**src/rtl/mode_seq_pkg.sv**
```systemverilog
// rtl/mode_seq_pkg.sv - mode/controller encodings and the legal-transition rule for mode_sequencer
package mode_seq_pkg;

  typedef enum logic [2:0] {
    MODE_OFF   = 3'd0,
    MODE_INIT  = 3'd1,
    MODE_RUN   = 3'd2,
    MODE_PAUSE = 3'd3,
    MODE_FAULT = 3'd4
  } mode_t;

  typedef enum logic [1:0] {
    CTRL_IDLE   = 2'd0,
    CTRL_CHECK  = 2'd1,
    CTRL_SETTLE = 2'd2,
    CTRL_RESP   = 2'd3
  } ctrl_state_t;

  function automatic logic is_defined(input logic [2:0] m);
    return m <= MODE_FAULT;
  endfunction

  // OFF is reachable from anywhere; FAULT and codes 5..7 are never legal targets.
  function automatic logic is_legal(input logic [2:0] cur, input logic [2:0] nxt);
    return (nxt == MODE_OFF) ||
           (cur == MODE_OFF   && nxt == MODE_INIT) ||
           (cur == MODE_INIT  && nxt == MODE_RUN) ||
           (cur == MODE_RUN   && nxt == MODE_PAUSE) ||
           (cur == MODE_PAUSE && nxt == MODE_RUN);
  endfunction

endpackage

```
**src/rtl/mode_sequencer_if.sv**
```systemverilog
// rtl/mode_sequencer_if.sv - request/response handshake between requesters and mode_sequencer
interface mode_seq_if;
  logic       req_valid;
  logic [2:0] req_mode;
  logic       req_ready;
  logic       rsp_valid;
  logic       rsp_ok;

  modport master (output req_valid, req_mode, input req_ready, rsp_valid, rsp_ok);
  modport slave  (input req_valid, req_mode, output req_ready, rsp_valid, rsp_ok);
endinterface

```
**src/rtl/mode_sequencer_settle_timer.sv**
```systemverilog
// rtl/mode_sequencer_settle_timer.sv - settle_timer: loadable down-counter with a zero flag
module settle_timer #(
  parameter int CNT_W = 3
) (
  input  logic             clk,
  input  logic             rst,
  input  logic             load,
  input  logic [CNT_W-1:0] load_val,
  input  logic             dec,
  output logic             zero
);

  logic [CNT_W-1:0] cnt_q, cnt_d;

  always_comb begin
    cnt_d = cnt_q;
    if (load) begin
      cnt_d = load_val;
    end else if (dec && cnt_q != '0) begin
      cnt_d = cnt_q - 1'b1;
    end
  end

  always_ff @(posedge clk or posedge rst) begin
    if (rst) begin
      cnt_q <= '0;
    end else begin
      cnt_q <= cnt_d;
    end
  end

  assign zero = (cnt_q == '0);

endmodule

```
**src/rtl/mode_sequencer.sv**
```systemverilog
// rtl/mode_sequencer.sv - guarded system mode FSM: check, settle, commit, respond.
// Optional MODE_SEQ_LOCK_EN adds a sticky lock (lock_req/locked) that rejects all requests.
module mode_sequencer
  import mode_seq_pkg::*;
#(
  parameter int SETTLE_CYCLES = 4,
  parameter int ERR_W         = 8
) (
  input  logic             clk,
  input  logic             rst_n,
  mode_seq_if.slave        bus,
  input  logic             fault_in,
  output logic [2:0]       mode,
  output logic             busy,
  output logic [ERR_W-1:0] err_cnt
`ifdef MODE_SEQ_LOCK_EN
  ,
  input  logic             lock_req,
  output logic             locked
`endif
);

  localparam int CNT_W = $clog2(SETTLE_CYCLES + 1);
  localparam logic [CNT_W-1:0] SETTLE_LOAD = CNT_W'(SETTLE_CYCLES - 1);

  localparam logic [1:0] ST_IDLE   = CTRL_IDLE;
  localparam logic [1:0] ST_CHECK  = CTRL_CHECK;
  localparam logic [1:0] ST_SETTLE = CTRL_SETTLE;
  localparam logic [1:0] ST_RESP   = CTRL_RESP;

  logic [1:0]       state_q, state_d;
  logic [2:0]       mode_q, mode_d;
  logic [2:0]       pend_q, pend_d;
  logic             ok_q, ok_d;
  logic [ERR_W-1:0] err_q, err_d, err_inc;
  logic             tmr_load, tmr_dec, tmr_zero;
  logic             commit;
  logic             lock_block;

`ifdef MODE_SEQ_LOCK_EN
  logic locked_q, locked_d;

  always_comb begin
    locked_d = locked_q;
    if (lock_req && mode_q == MODE_RUN && state_q == ST_IDLE) begin
      locked_d = 1'b1;
    end
  end

  always_ff @(posedge clk or posedge rst_n) begin
    if (rst_n) begin
      locked_q <= 1'b0;
    end else begin
      locked_q <= locked_d;
    end
  end

  assign locked     = locked_q;
  assign lock_block = locked_q;
`else
  assign lock_block = 1'b0;
`endif

  assign err_inc = (&err_q) ? err_q : err_q + 1'b1;

  always_comb begin
    state_d  = state_q;
    pend_d   = pend_q;
    ok_d     = ok_q;
    err_d    = err_q;
    tmr_load = 1'b0;
    tmr_dec  = 1'b0;
    commit   = 1'b0;
    case (state_q)
      ST_IDLE: begin
        if (bus.req_valid) begin
          pend_d  = bus.req_mode;
          state_d = ST_CHECK;
        end
      end
      ST_CHECK: begin
        state_d = ST_RESP;
        ok_d    = 1'b0;
        // A fault abort is not the requester's error, so it is not counted.
        if (fault_in) begin
          ok_d = 1'b0;
        end else if (lock_block || !(pend_q == mode_q || is_legal(mode_q, pend_q))) begin
          err_d = err_inc;
        end else if (pend_q == mode_q) begin
          ok_d = 1'b1;
        end else begin
          tmr_load = 1'b1;
          state_d  = ST_SETTLE;
        end
      end
      ST_SETTLE: begin
        if (fault_in) begin
          ok_d    = 1'b0;
          state_d = ST_RESP;
        end else if (tmr_zero) begin
          commit  = 1'b1;
          ok_d    = 1'b1;
          state_d = ST_RESP;
        end else begin
          tmr_dec = 1'b1;
        end
      end
      default: begin
        state_d = ST_IDLE;
      end
    endcase

    mode_d = mode_q;
    if (fault_in || !is_defined(mode_q)) begin
      mode_d = MODE_FAULT;
    end else if (commit) begin
      mode_d = pend_q;
    end
  end

  always_ff @(posedge clk or posedge rst_n) begin
    if (rst_n) begin
      state_q <= ST_IDLE;
      mode_q  <= MODE_OFF;
      pend_q  <= MODE_OFF;
      ok_q    <= 1'b0;
      err_q   <= '0;
    end else begin
      state_q <= state_d;
      mode_q  <= mode_d;
      pend_q  <= pend_d;
      ok_q    <= ok_d;
      err_q   <= err_d;
    end
  end

  settle_timer #(.CNT_W(CNT_W)) u_settle_timer (
    .clk      (clk),
    .rst      (rst_n),
    .load     (tmr_load),
    .load_val (SETTLE_LOAD),
    .dec      (tmr_dec),
    .zero     (tmr_zero)
  );

  assign bus.req_ready = (state_q == ST_IDLE);
  assign bus.rsp_valid = (state_q == ST_RESP);
  assign bus.rsp_ok    = (state_q == ST_RESP) && ok_q;
  assign busy          = (state_q == ST_CHECK) || (state_q == ST_SETTLE);
  assign mode          = mode_q;
  assign err_cnt       = err_q;

endmodule

```
**src/flat_wrapper.sv**
```systemverilog
// flat-port wrapper written by rule: the top's interface ports become plain ports
module mode_sequencer_flat import mode_seq_pkg::*;
#(
  parameter int SETTLE_CYCLES = 4,
  parameter int ERR_W         = 8
)
  (clk, rst_n, fault_in, mode, busy, err_cnt, bus_req_valid, bus_req_mode, bus_req_ready, bus_rsp_valid, bus_rsp_ok);
  mode_seq_if bus_i ();
  input  logic clk;
  input  logic rst_n;
  input  logic fault_in;
  output logic [2:0] mode;
  output logic busy;
  output logic [ERR_W-1:0] err_cnt;
  input wire logic [$bits(bus_i.req_valid)-1:0] bus_req_valid;
  input wire logic [$bits(bus_i.req_mode)-1:0] bus_req_mode;
  output wire logic [$bits(bus_i.req_ready)-1:0] bus_req_ready;
  output wire logic [$bits(bus_i.rsp_valid)-1:0] bus_rsp_valid;
  output wire logic [$bits(bus_i.rsp_ok)-1:0] bus_rsp_ok;
  assign bus_i.req_valid = bus_req_valid;
  assign bus_i.req_mode = bus_req_mode;
  assign bus_req_ready = bus_i.req_ready;
  assign bus_rsp_valid = bus_i.rsp_valid;
  assign bus_rsp_ok = bus_i.rsp_ok;
  mode_sequencer #(.SETTLE_CYCLES(SETTLE_CYCLES), .ERR_W(ERR_W)) u_core (.clk(clk), .rst_n(rst_n), .bus(bus_i), .fault_in(fault_in), .mode(mode), .busy(busy), .err_cnt(err_cnt));
endmodule
```
**config.mk**
```make
export PLATFORM = asap7
export DESIGN_NAME = mode_sequencer_flat
export DESIGN_NICKNAME = d
export VERILOG_FILES = /design/src/rtl/mode_seq_pkg.sv /design/src/rtl/mode_sequencer_if.sv /design/src/rtl/mode_sequencer_settle_timer.sv /design/src/rtl/mode_sequencer.sv /design/src/flat_wrapper.sv
export SDC_FILE = /design/constraint.sdc
export NUM_CORES = 1
export LEC_CHECK = 0
export BUFFER_PORTS_ARGS = -buffer_cell BUFx2_ASAP7_75t_R
export CAP_MARGIN = 30
export CORE_AREA = 1 1 7.4 7.6
export CORNER = TC
export DETAILED_ROUTE_END_ITERATION = 8
export DIE_AREA = 0 0 8.4 8.6
export GPL_TIMING_DRIVEN = 0
export HOLD_SLACK_MARGIN = 8.0
export PLACE_DENSITY = 0.68
export SLEW_MARGIN = 20
export SYNTH_ARGS = -nofsm -noshare
export SYNTH_HDL_FRONTEND = slang
export SYNTH_SLANG_ARGS = --single-unit
```
**constraint.sdc**
```tcl
# times in ps, capacitances in fF
create_clock -name clk -period 420 [get_ports clk]
set_clock_uncertainty 5 [all_clocks]
set_input_delay 21 -clock clk [delete_from_list [all_inputs] [get_ports clk]]
set_output_delay 21 -clock clk [all_outputs]
set_load 2 [all_outputs]
```
Yosys cells after proc, flatten, opt, wreduce, memory -nomap -nowiden

Cells that the tools add are included.

Register bits after elaboration: 20
Latch bits: 0
Memory bits (writable): 0
ROM bits: 0
Bits of input ports: 7
Output and inout port bits: 15
Logic and storage cells: 78
Memories: 0

Add/subtract/negate cells: 2
Multiply operators: 0
Div/mod/pow operators: 0
$lt $le $gt $ge: 1
Equal/unequal tests: 12
Shift operators: 0
Multiplexer cells: 27
Bitwise logic cells: 3
Reduce and logical (&&, ||, !) cells: 27

Operators by type and width:

| kind                  | number |
|---|---|
| $mux W1               | 16 |
| $eq A3 B2 Y1 const B  | 4 |
| $mux W3               | 4 |
| $mux W2               | 5 |
| $logic_not A3 Y1      | 3 |
| $add A8 B1 Y8 const B | 1 |
| $reduce_and A8 Y1     | 1 |
| $logic_or A1 B1 Y1    | 7 |
| $eq A3 B1 Y1 const B  | 2 |
| $logic_and A1 B1 Y1   | 6 |
| $pmux W2 S3           | 1 |
| $reduce_and A2 Y1     | 3 |
| $reduce_bool A2 Y1    | 3 |
| $eq A2 B2 Y1 const B  | 2 |
| $reduce_and A4 Y1     | 1 |
| $eq A3 B3 Y1          | 1 |
| $le A3 B3 Y1 const B  | 1 |
| $ne A3 B2 Y1 const B  | 1 |
| $not A1 Y1            | 3 |
| $reduce_bool A3 Y1    | 1 |
| $sub A3 B1 Y3 const B | 1 |
| $eq A2 B1 Y1 const B  | 1 |
| $logic_not A2 Y1      | 1 |
| $ne A2 B2 Y1 const B  | 1 |
| other kinds (2)       | 2 |

Longest topological paths before layout

Gate-level depths: netlist of run 1.

Depth after elaboration: 11
Mapped depth: 7
Depth with buffers taken out: 6

By module

A second synthesis of run 1 with hierarchy kept.

Cells, all modules: 130
Area, all modules: 17.511 um^2

Modules (own cells, without submodules):

| module         | times used | cells an instance | area each (um^2) | seq. area each (um^2) |
|---|---|---|---|---|
| mode_sequencer | 1          | 111               | 14.930           | 6.444 |
| settle_timer   | 1          | 19                | 2.581            | 1.137 |

Worst setup path before layout of run 1

No wires, ideal clock.

Kind: flip-flop to flip-flop
Start point: reg u_core.err_q[1] (netlist: u_core.err_cnt[1])
End point: reg u_core.err_q[1] (netlist: u_core.err_cnt[1])
Library setup time: 28.0 ps
Arrival: 247.2 ps
Required time: 387.0 ps
Slack: 139.9 ps
Stages on the path, launching flop included: 7
Buffers on the path: 0
Period minus slack after synthesis: 280.1 ps
Path through: DFFASRHQNx1 > OR5x1 > OR4x1 > NAND2x1 > NOR3x1 > AND3x2 > XNOR2x1

Cells in the longest elaborated chain, start to end: 3
Elaborated cells between the ends (all ways): 4
Classes of those cells: 1 x add/sub; 1 x bitwise; 2 x reduce/logical

Ends and longest elaborated chain:

| item                                                  | line                  | text |
|---|---|---|
| start: declaration                                    | mode_sequencer.sv:35  | `logic [ERR_W-1:0] err_q, err_d, err_inc;` |
| start signal: assignment                              | mode_sequencer.sv:133 | `err_q <= err_d;` |
| branches (longest 3 deep; another with $add A8 B1 Y8) | -                     |  |

Several ways; the timed one is not identified.
A chain may end at the register's enable or synchronous reset.

Worst setup path in the final report of run 1

Start point: reg u_core.mode_q[0] (netlist: u_core.mode[0])
End point: reg u_core.err_q[3] (netlist: u_core.err_cnt[3])

Cells in the longest elaborated chain, start to end: 9
Elaborated cells between the ends (all ways): 16
Classes of those cells: 4 x eq/ne; 1 x bitwise; 11 x reduce/logical

Ends and longest elaborated chain:

| item                          | line                  | text |
|---|---|---|
| start: declaration            | mode_sequencer.sv:32  | `logic [2:0] mode_q, mode_d;` |
| start signal: assignment      | mode_sequencer.sv:130 | `mode_q <= mode_d;` |
| $logic_not A3 Y1              | mode_seq_pkg.sv:26    | `(cur == MODE_OFF && nxt == MODE_INIT) \|\|` |
| $logic_and A1 B1 Y1           | mode_seq_pkg.sv:26    |  |
| $logic_or A1 B1 Y1            | mode_seq_pkg.sv:25    | `return (nxt == MODE_OFF) \|\|` |
| $logic_or A1 B1 Y1            | mode_seq_pkg.sv:26    |  |
| $logic_or A1 B1 Y1            | mode_seq_pkg.sv:27    | `(cur == MODE_INIT && nxt == MODE_RUN) \|\|` |
| $logic_or A1 B1 Y1            | mode_seq_pkg.sv:28    | `(cur == MODE_RUN && nxt == MODE_PAUSE) \|\|` |
| $logic_or A1 B1 Y1 *          | mode_sequencer.sv:87  | `end else if (lock_block \|\| !(pend_q == mode_q \|\| is_legal(mode_q, pend_q))) begin` |
| $not A1 Y1 (no line) *        | -                     |  |
| $reduce_and A4 Y1 (no line) * | -                     |  |

Every way passes the cells marked *; elsewhere a longest branch is shown, timed or not.

==> results of run 1 <==
## final timing paths
path	to	start	slack, ps	cells after the start
worst max-delay path	u_core.err_cnt[3]$_DFFE_PP0P_	u_core.mode[0]$_DFFE_PP0P_	123	6
worst min-delay path	u_core.mode[2]$_DFFE_PP0P_	fault_in	13	3
worst max register to register	u_core.err_cnt[3]$_DFFE_PP0P_	u_core.mode[0]$_DFFE_PP0P_	123	6
worst min register to register	u_core.ok_q$_DFFE_PP0P_	u_core.ok_q$_DFFE_PP0P_	51	1
max in group asynchronous	u_core.state_q[1]$_DFFE_PP0P_	rst_n	356	3
min in group asynchronous	u_core.err_cnt[7]$_DFFE_PP0P_	rst_n	22	3
## cell families (layout without fill, tap and decap cells)
kind of cell / Yosys count / after routing / share of synthesized area [%]
AND/OR/NAND/NOR: 45 / 45 / 25.0
buffers and inverters: 27 / 65 / 7.88
AO/OA/AOI/OAI: 22 / 22 / 13.9
flip-flops: 20 / 20 / 43.1
XOR/XNOR: 10 / 10 / 9.78
other: 1 / 20 / 0.249
## cell usage in the layout, fill, tap and decap left out, drive strengths merged
cell type   n
BUF        41
INV        24
DFFASRHQN  20
TIEHI      20
NAND2       9
AO21        7
AND3        7
NOR2        6
OR3         6
XNOR2       5
AND2        5
XOR2        5
OA211       4
AOI21       4
OA21        3
AND4        3
OR2         2
OR5         2
NAND3       2
OR4         2
OA31        1
NOR3        1
OAI21       1
AO221       1
AO32        1
## metal layers
metal | vias to the layer above | wire length, um
M1 | 495 | -
M2 | 671 | 109
M3 | 57 | 171
M4 | 12 | 26
M5 | 0 | 9
M6 | 0 | 0
M7 | - | 0
## through the flow
stage | setup WS (ps) | cell area [um^2] | utilization [%] | instances | power, W
2_1_floorplan | 140 | 18.4 | - | 144 | 0.000243
3_3_place_gp | 126 | 21.3 | 51.7 | 213 | 0.000273
3_5_place_dp | 125 | 21.3 | 51.7 | 213 | 0.000276
4_1_cts | 124 | 22.7 | 54.9 | 230 | 0.000316
5_1_grt | 116 | 22.7 | 54.9 | 230 | 0.000327
6_report | 123 | 22.7 | 54.9 | 230 | 0.000314
## layout make-up
| type | count | area (um^2) | share of cell area, % |
|---|---|---|---|
| Multi-Input combinational cell | 77 | 8.57 | 37.8 |
| Sequential cell | 20 | 7.58 | 33.4 |
| Timing Repair Buffer | 34 | 2.48 | 10.9 |
| Tap cell | 48 | 1.40 | 6.17 |
| Inverter | 24 | 1.09 | 4.82 |
| Tie cell | 20 | 0.875 | 3.86 |
| Clock buffer | 4 | 0.394 | 1.74 |
| Buffer | 3 | 0.292 | 1.29 |
## cell usage after synthesis (all sizes together)
library cell,n,area [um^2]
OR4,2,0.219
NAND3,2,0.321
AO221,1,0.146
OA21,3,0.306
NOR3,1,0.160
AND4,3,0.335
TIEHI,1,0.0437
AOI21,4,0.467
OR5,2,0.233
OAI21,1,0.117
OR3,6,0.525
AND2,5,0.496
OA211,4,0.467
XNOR2,5,0.875
OA31,1,0.219
XOR2,5,0.846
AO32,1,0.117
AO21,7,0.612
DFFASRHQN,20,7.58
NOR2,6,0.525
OR2,2,0.175
BUF,3,0.292
NAND2,9,0.787
AND3,7,0.627
INV,24,1.09
## critical path, cell delays in order, from the launching register on
cell,delay (ps)
DFFASRHQNx1,86
XOR2x1,35
OA31x2,42
NAND2x1,14
NOR3x1,29
AND4x2,43
XNOR2x1,22
## state kept, by name, summed over array words and instances, names as in the netlist
name	cells
u_core.ok_q	1
u_core.state_q	2
u_core.err_cnt	8
u_core.u_settle_timer.cnt_q	3
u_core.pend_q	3
u_core.mode	3
## repair_timing
action	4_1_cts	5_1_grt
hold buffers	13	0
setup buffers	0	0
endpoints found under the hold margin	28	0
## power by group
part	switching, W	internal, W	total, W	leakage, nW
sequential	0.0000259	0.0000842	0.000110	3.62
combinational	0.0000857	0.0000852	0.000171	11.4
clock	0.0000173	0.0000154	0.0000327	0.443
==> out/metrics.csv, run 1 <==
metric,value,unit
n_antenna_cell,0,
routed_wl,317,um
slew_headroom,46.9,%
grtUsagem2,11.8,%
synth-warning-count,1,
viasPerCell,5.37,
clockRootBuffer,BUFx2,
final_max_slew_viol_count,0,
leakagePower,15.5,nW
die_y,8.60,um
grt_pass1_vias,1245,
nets,190,
netlist_area,17.6,um^2
dr.first_iter.drc_count,43,
clk_latency,47,ps
worstPathArrival,320,ps
grt.total_usage,5.85,%
die_w,8.40,um
end_kind,flip-flop,
cts_buffers,3,
use_m3,12.7,%
place_congestion,0.481,
htree_levels,1,
drc,0,
drt-wirelength-per-cell,1.38,um
ant_nets,0,
max_freq,3370,MHz
rows,24,
dp_hpwl,240,um
grt-ovfl-total,0,
tightest_slew,170,ps
setup_violations,0,
ioPinCount,22,
firstDrtPassIters,4,
cp_max_fo,6,
hold_viol,0,
dieArea,72.2,um^2
yosysSeqAreaShare,43.1,%
criticalPathCategory,flip-flop to flip-flop,
tns,0,ps
layout_min_cycle_time,297,ps
fillers,232,
grt_pass1_wl,548,um
top_usage_layer,M3,
powerDensity,13800,nW/um^2
rsz0062_at_grt,no,
start_util,42.6,%
syn2layout_area_growth,29.0,%
drive_gt1_share,35.7,%
drv_cap,0,
period_share,70.7,%
required,443,ps
coreArea,41.3,um^2
syn_avg_cell_area,0.141,um^2
startpoint_type,flip-flop,
cts_buffer_depth,2,
hp-class,primary input to flip-flop,
port_buffers,21,
status,completed,
cts_tree,built,
whs,12.8,ps
cts_sinks,20,
num_vias,1235,
synth_cell_types,32,
vdd_drop_max,2.84,mV
ys_seq_elements,20,
syn_inst,125,
use_m4,1.83,%
path_clk_slew,35,ps
grt_max_degree,21,
cts_resized,0,
Note: power is estimated with default switching activity, not from simulation.
==> run 2, diff against run 1 <==
--- a/config.mk
+++ b/config.mk
@@ -5,15 +5,16 @@
 export SDC_FILE = /design/constraint.sdc
 export NUM_CORES = 1
 export LEC_CHECK = 0
+export ABC_AREA = 1
 export BUFFER_PORTS_ARGS = -buffer_cell BUFx2_ASAP7_75t_R
 export CAP_MARGIN = 30
-export CORE_AREA = 1 1 7.4 7.6
+export CORE_AREA = 1 1 7.8 8
 export CORNER = TC
 export DETAILED_ROUTE_END_ITERATION = 8
-export DIE_AREA = 0 0 8.4 8.6
+export DIE_AREA = 0 0 8.8 9
 export GPL_TIMING_DRIVEN = 0
 export HOLD_SLACK_MARGIN = 8.0
-export PLACE_DENSITY = 0.68
+export PLACE_DENSITY = 0.7
 export SLEW_MARGIN = 20
 export SYNTH_ARGS = -nofsm -noshare
 export SYNTH_HDL_FRONTEND = slang
==> constraint.sdc (replaced) <==
# times in ps, capacitances in fF
create_clock -name clk -period 263 [get_ports clk]
set_clock_uncertainty 5 [all_clocks]
set_input_delay 13.15 -clock clk [delete_from_list [all_inputs] [get_ports clk]]
set_output_delay 13.15 -clock clk [all_outputs]
set_load 2 [all_outputs]
==> run 2 against run 1 <==
  * Critical path depth increased by 3
  * Worst hold slack better by 0.43 ps
  * Combinational power rose by 74%
  * Area after synthesis grew 14%
  * Critical path type unchanged
  * Largest cell class unchanged
==> out/metrics.csv, run 2 <==
metric,value,unit
status,completed,
use_m4,1.93,%
design_area,26.6,um^2
grt_max_degree,21,
netlist_area,20.1,um^2
rsz0062_at_grt,yes,
synthFlopType,DFFASRHQNx1,
ioPinCount,22,
p_comb_share,62.9,%
cp_max_fo,7,
tightest_slew,170,ps
synth-warning-count,1,
synth_cell_types,30,
grt_pass1_wl,577,um
slew_headroom,46.9,%
synthAdderAreaFrac,0,%
period_share,97.2,%
layout_commonest_cell,BUFx2,
criticalPathCategory,flip-flop to flip-flop,
mostFrequentLayoutCells,"38 x BUFx2, 20 x DFFASRHQNx1, 20 x TIEHIx1",
final_max_slew_viol_count,0,
ant_nets,0,
cts_buffer_depth,2,
p_switching,0.000209,W
path_clk_slew,34,ps
setup_violations,0,
synth_most_common_cell,DFFASRHQNx1,
port_buffers,21,
drc,0,
synth_comb_area_leader,simple AND/OR/NAND/NOR gates,
yosysSeqAreaShare,37.7,%
seqPwrFrac,28.9,%
crit_chain,BUFx3 > NAND2x1 > AOI21x1 > NAND2x1 > NAND2x2 > INVx2 > NAND2x2 > OAI21x1 > OAI21x1,
hold_start,bus_req_valid,
drv_cap,0,
place_congestion,0.497,
slowest_stage,DFFASRHQNx1,
grt.total_usage,5.84,%
coreArea,45.6,um^2
rows,25,
p_clk_share,8.2,%
nets,219,
synth_common_cells,"20 x DFFASRHQNx1, 16 x OAI21x1, 15 x INVx1, 14 x NAND2x1",
grt-ovfl-total,0,
synth-xor-area-share,9.65,%
use_m3,12.7,%
hold-path-cell-count,5,
fin_cells,260,
swShare,44.0,%
fillers,266,
synth_compound_area_share,19.3,%
cts_buffers,3,
r2r_cells,9,
dr.first_iter.drc_count,3,
async_flop_share,100,%
syn2layout_area_growth,32.2,%
hp-class,primary input to flip-flop,
dp.cells,229,
post-route-util,58.3,%
syn_inst,139,
vdd_drop_max,3.35,mV
dp_hpwl,257,um
layout_min_cycle_time,256,ps
dieArea,79.2,um^2
crit_path_start,u_core.pend_q[0]$_DFFE_PP0P_,
die_y,9,um
firstDrtPassIters,3,
die_w,8.80,um
n_antenna_cell,0,
viasPerCell,5.26,
grt_pass1_vias,1362,
end_kind,flip-flop,
cts_tree,built,
synth_simple_gate_area_share,24.6,%
max_stage_delay,76,ps
drive_gt1_share,44.8,%
ys_seq_elements,20,
reg2reg_from,u_core.pend_q[0]$_DFFE_PP0P_,
leakagePower,20.8,nW
yosysTopAreaCell,DFFASRHQNx1,
cts_sinks,20,
hold_viol,0,
required,287,ps
worstPathArrival,280,ps
clockRootBuffer,BUFx2,
max_freq,3910,MHz
ys_top_cells_by_area,"DFFASRHQNx1 38%, OAI21x1 9.3%, XOR2x2 7.2%",
drt-wirelength-per-cell,1.31,um
num_vias,1368,
largest_reg_flops,8,
syn_avg_cell_area,0.145,um^2
top_usage_layer,M3,
place_area,23.9,um^2
grtUsagem2,11.6,%
start_util,44.1,%
synth_top_area_share,37.7,%
powerDensity,17900,nW/um^2
p_total,0.000474,W
startpoint_type,flip-flop,
routed_wl,341,um
clk_latency,47,ps
htree_levels,1,
intPower,0.000265,W
==> run 2: logic make-up (layout without fill, tap and decap cells) <==
group           count (synthesis)  count (layout)
xor+xnor                       12              12
other cells                     1              20
flops                          20              20
compound gates                 34              34
simple gates                   46              46
buf+inv                        26              78
==> run 2: final cells by class <==
type,count,area [um^2],area share (%)
plain buffers,2,0.204,0.768
flip-flops and latches,20,7.58,28.5
tie cells,20,0.875,3.29
clock buffers,3,0.219,0.823
multi-input cells,92,10.8,40.7
inverters,24,1.52,5.71
well taps,50,1.46,5.49
repair buffers,49,3.89,14.7
==> run 2: path summary, 6_finish.rpt <==
path                                                                    to  slack (ps)
worst max-delay path                         u_core.err_cnt[6]$_DFFE_PP0P_           7
worst min-delay path                         u_core.state_q[0]$_DFFE_PP0P_          13
worst max register to register               u_core.err_cnt[6]$_DFFE_PP0P_           7
worst min register to register  u_core.u_settle_timer.cnt_q[2]$_DFFE_PP0P_          52
max in group asynchronous                       u_core.mode[0]$_DFFE_PP0P_         207
min in group asynchronous                    u_core.err_cnt[7]$_DFFE_PP0P_          14
==> run 2: through the flow <==
stage / hold slack [ps] / setup WS (ps) / TNS, ps
after floorplan: 18.8 / -3.99 / -24.0
after global placement: 35.5 / -20.6 / -117
after detailed placement: 35.5 / -25.1 / -150
after CTS: 12.8 / -0.678 / -0.678
after global routing: 13.7 / -2.65 / -9.57
final: 13.2 / 7.31 / 0
==> run 2: power by group through the flow <==
| stage | registers [W] | clock network, W | logic (W) |
|---|---|---|---|
| 6_report | 0.000137 | 0.0000388 | 0.000298 |
| 5_1_grt | 0.000139 | 0.0000418 | 0.000313 |
| 4_1_cts | 0.000138 | 0.0000399 | 0.000273 |
| 3_3_place_gp | 0.000144 | 0 | 0.000240 |
| 3_5_place_dp | 0.000145 | 0 | 0.000244 |
| 2_1_floorplan | 0.000142 | 0 | 0.000208 |
==> run 2: routing by layer <==
metal,up-vias,part of all wire (%),routed length [um]
M7,-,0,0
M6,0,0,0
M5,0,2.6,9
M4,12,7.3,25
M3,56,54,184
M2,743,36,122
M1,557,-,-
==> run 2: critical path: cells and delay by family (launching register included) <==
kind            cells  cell delay, ps
simple gates        4              73
compound gates      3              41
flops               1              76
buf+inv             2              41
==> run 2: repair_timing <==
| item | CTS | global route |
|---|---|---|
| setup buffers | 5 | 9 |
| resized for setup | 0 | 2 |
| endpoints found under the hold margin | 25 | 0 |
| endpoints found under the setup margin | 8 | 8 |
| pin swaps | 1 | 13 |
| hold buffers | 14 | 0 |
| cloned | 0 | 0 |
==> run 3, diff against run 2 <==
--- a/config.mk
+++ b/config.mk
@@ -10,11 +10,12 @@
 export CAP_MARGIN = 30
 export CORE_AREA = 1 1 7.8 8
 export CORNER = TC
+export CTS_CLUSTER_SIZE = 12
 export DETAILED_ROUTE_END_ITERATION = 8
 export DIE_AREA = 0 0 8.8 9
 export GPL_TIMING_DRIVEN = 0
 export HOLD_SLACK_MARGIN = 8.0
-export PLACE_DENSITY = 0.7
+export PLACE_DENSITY = 0.68
 export SLEW_MARGIN = 20
 export SYNTH_ARGS = -nofsm -noshare
 export SYNTH_HDL_FRONTEND = slang
==> constraint.sdc (replaced) <==
# times in ps, capacitances in fF
create_clock -name clk -period 250 [get_ports clk]
set_clock_uncertainty 5 [all_clocks]
set_input_delay 12.5 -clock clk [delete_from_list [all_inputs] [get_ports clk]]
set_output_delay 12.5 -clock clk [all_outputs]
set_load 2 [all_outputs]
==> run 3 against run 2 <==
  * The run now ends with negative setup slack unresolved
  * Cell area stayed put
  * Clock power is 45% higher
  * Non-clock buffer count is 2 lower
  * Cell count is 0.38% lower
  * Die area stayed put
  * Critical endpoint is now u_core.err_cnt[2]$_DFFE_PP0P_
  * Combinational power is 3% higher
  * Sequential power is 4% higher
  * Global-route usage hardly changed
  * Total power is 7.0% higher
  * Critical path depth is 2 lower
==> out/metrics.csv, run 3 (synthesized netlist as in run 2, its figures left out) <==
metric,value,unit
whs,12.5,ps
powerDensity,19100,nW/um^2
clockRootBuffer,BUFx2,
firstDrtPassIters,3,
cts_sinks,20,
routed_wl,332,um
cp_max_fo,7,
coreArea,45.6,um^2
clk_latency,47,ps
leakagePower,20.6,nW
drc,0,
largest_reg_flops,8,
critPathTopFamily,flip-flops,
place_congestion,0.481,
dr.first_iter.drc_count,12,
mostFrequentLayoutCells,"38 x BUFx2, 20 x DFFASRHQNx1, 20 x TIEHIx1",
post-route-util,58.3,%
final_max_slew_viol_count,0,
period_share,103,%
setup_violations,7,
r2r-end,u_core.err_cnt[2]$_DFFE_PP0P_,
die_y,9,um
ant_nets,0,
hold-path-cell-count,5,
hold_viol,0,
critPathMostFrequentCell,OAI21x1,
rows,25,
ioPinCount,22,
drive_gt1_share,45.0,%
dp.cells,229,
vdd_drop_max,3.46,mV
grt.total_usage,5.85,%
rsz0062_at_grt,yes,
max_freq,3900,MHz
hold_start,bus_req_valid,
rrSetupSlack,-6,ps
grt_pass1_wl,599,um
tns,-35.1,ps
fin_cells,259,
n_antenna_cell,0,
grt_max_degree,21,
required,274,ps
critPathBufInv,0,
dieArea,79.2,um^2
failed_checks,negative setup slack,
htree_levels,1,
num_vias,1371,
multi_input_area,10.9,um^2
crit_chain,XNOR2x2 > NAND2x2 > OAI21x1 > NOR2x2 > NAND2x2 > OAI21x1 > OAI21x1,
reg2reg_from,u_core.mode[0]$_DFFE_PP0P_,
slowest_stage,DFFASRHQNx1,
grt_pass1_vias,1438,
cts_buffers,3,
dp_hpwl,258,um
grt-ovfl-total,0,
hp-class,primary input to flip-flop,
drv_cap,0,
path_clk_slew,36,ps
nets,217,
viasPerCell,5.29,
p_total,0.000508,W
slew_headroom,47.2,%
whs_endpoint,u_core.state_q[0]$_DFFE_PP0P_,
regArea,7.58,um^2
max_stage_delay,83,ps
worstPathArrival,281,ps
layout_commonest_cell,BUFx2,
tightest_slew,169,ps
status,"complete, but fails checks",
criticalPathCategory,flip-flop to flip-flop,
cts_buffer_depth,2,
fillers,253,
port_buffers,21,
syn2layout_area_growth,32.2,%
start_util,44.1,%
r2r_cells,7,
finalWorstSetupSlack,-6.45,ps
end_kind,flip-flop,
startpoint_type,flip-flop,
layout_min_cycle_time,256,ps
cts_tree,built,
die_w,8.80,um
drt-wirelength-per-cell,1.28,um
==> run 3: changes by cell type in the layout (fill, tap and decap cells not counted) <==
cell	change
NOR2x1	-1
NOR2x2	+1
BUFx8	+1
BUFx6f	-1
BUFx3	-1
==> run 3: through the flow <==
stage / cell area [um^2] / worst slack [ps]
final: 26.6 / -6.45
after global routing: 26.6 / -13.2
after CTS: 26.3 / -9.68
after detailed placement: 23.9 / -38.1
after global placement: 23.9 / -33.9
after floorplan: 20.9 / -17.0
==> run 3: worst max path at each step <==
| stage | start | endpoint | slack (ps) | cells after the start |
|---|---|---|---|---|
| 2_1_floorplan | u_core.err_cnt[0]$_DFFE_PP0P_ | u_core.err_cnt[1]$_DFFE_PP0P_ | -17 | 8 |
| 3_3_place_gp | u_core.err_cnt[0]$_DFFE_PP0P_ | u_core.err_cnt[3]$_DFFE_PP0P_ | -34 | 8 |
| 3_5_place_dp | u_core.err_cnt[0]$_DFFE_PP0P_ | u_core.err_cnt[3]$_DFFE_PP0P_ | -38 | 8 |
| 4_1_cts | u_core.mode[0]$_DFFE_PP0P_ | u_core.err_cnt[2]$_DFFE_PP0P_ | -10 | 7 |
| 5_1_grt | u_core.mode[0]$_DFFE_PP0P_ | u_core.err_cnt[2]$_DFFE_PP0P_ | -13 | 7 |
| 6_report | u_core.mode[0]$_DFFE_PP0P_ | u_core.err_cnt[2]$_DFFE_PP0P_ | -6 | 7 |
==> run 3: layout make-up <==
cell class | instances | area share [%]
buffer | 2 | 0.768
tap | 50 | 5.49
sequential | 20 | 28.5
timing repair buffer | 47 | 13.8
multi-input combinational | 92 | 40.9
clock buffer | 4 | 1.48
tie | 20 | 3.29
inverter | 24 | 5.71
==> run 3: layer usage <==
layer	vias to the layer above	routed length [um]	GRT usage, %
M1	555	-	-
M7	-	0	0
M2	753	118	11.3
M3	42	179	13.0
M4	21	13	1.41
M6	0	0	0
M5	0	20	2.76
==> run 3: power by group <==
group | total [W] | switching (W) | internal, W
registers | 0.000143 | 0.0000253 | 0.000118
clock network | 0.0000563 | 0.0000305 | 0.0000258
logic | 0.000308 | 0.000165 | 0.000144
total | 0.000508 | 0.000220 | 0.000287
==> run 3: tightest hold or removal path, cell delays in order <==
cell and delay [ps]:
BUFx2 15, BUFx2 21, INVx1 11, AO21x1 18, AOI211x1 9
==> run 3: what timing repair did <==
| action | CTS | global route |
|---|---|---|
| pin swaps | 4 | 22 |
| setup endpoints to repair | 10 | 9 |
| setup buffers | 10 | 2 |
| endpoints found under the hold margin | 25 | 0 |
| hold buffers | 14 | 0 |
| resized for setup | 1 | 2 |
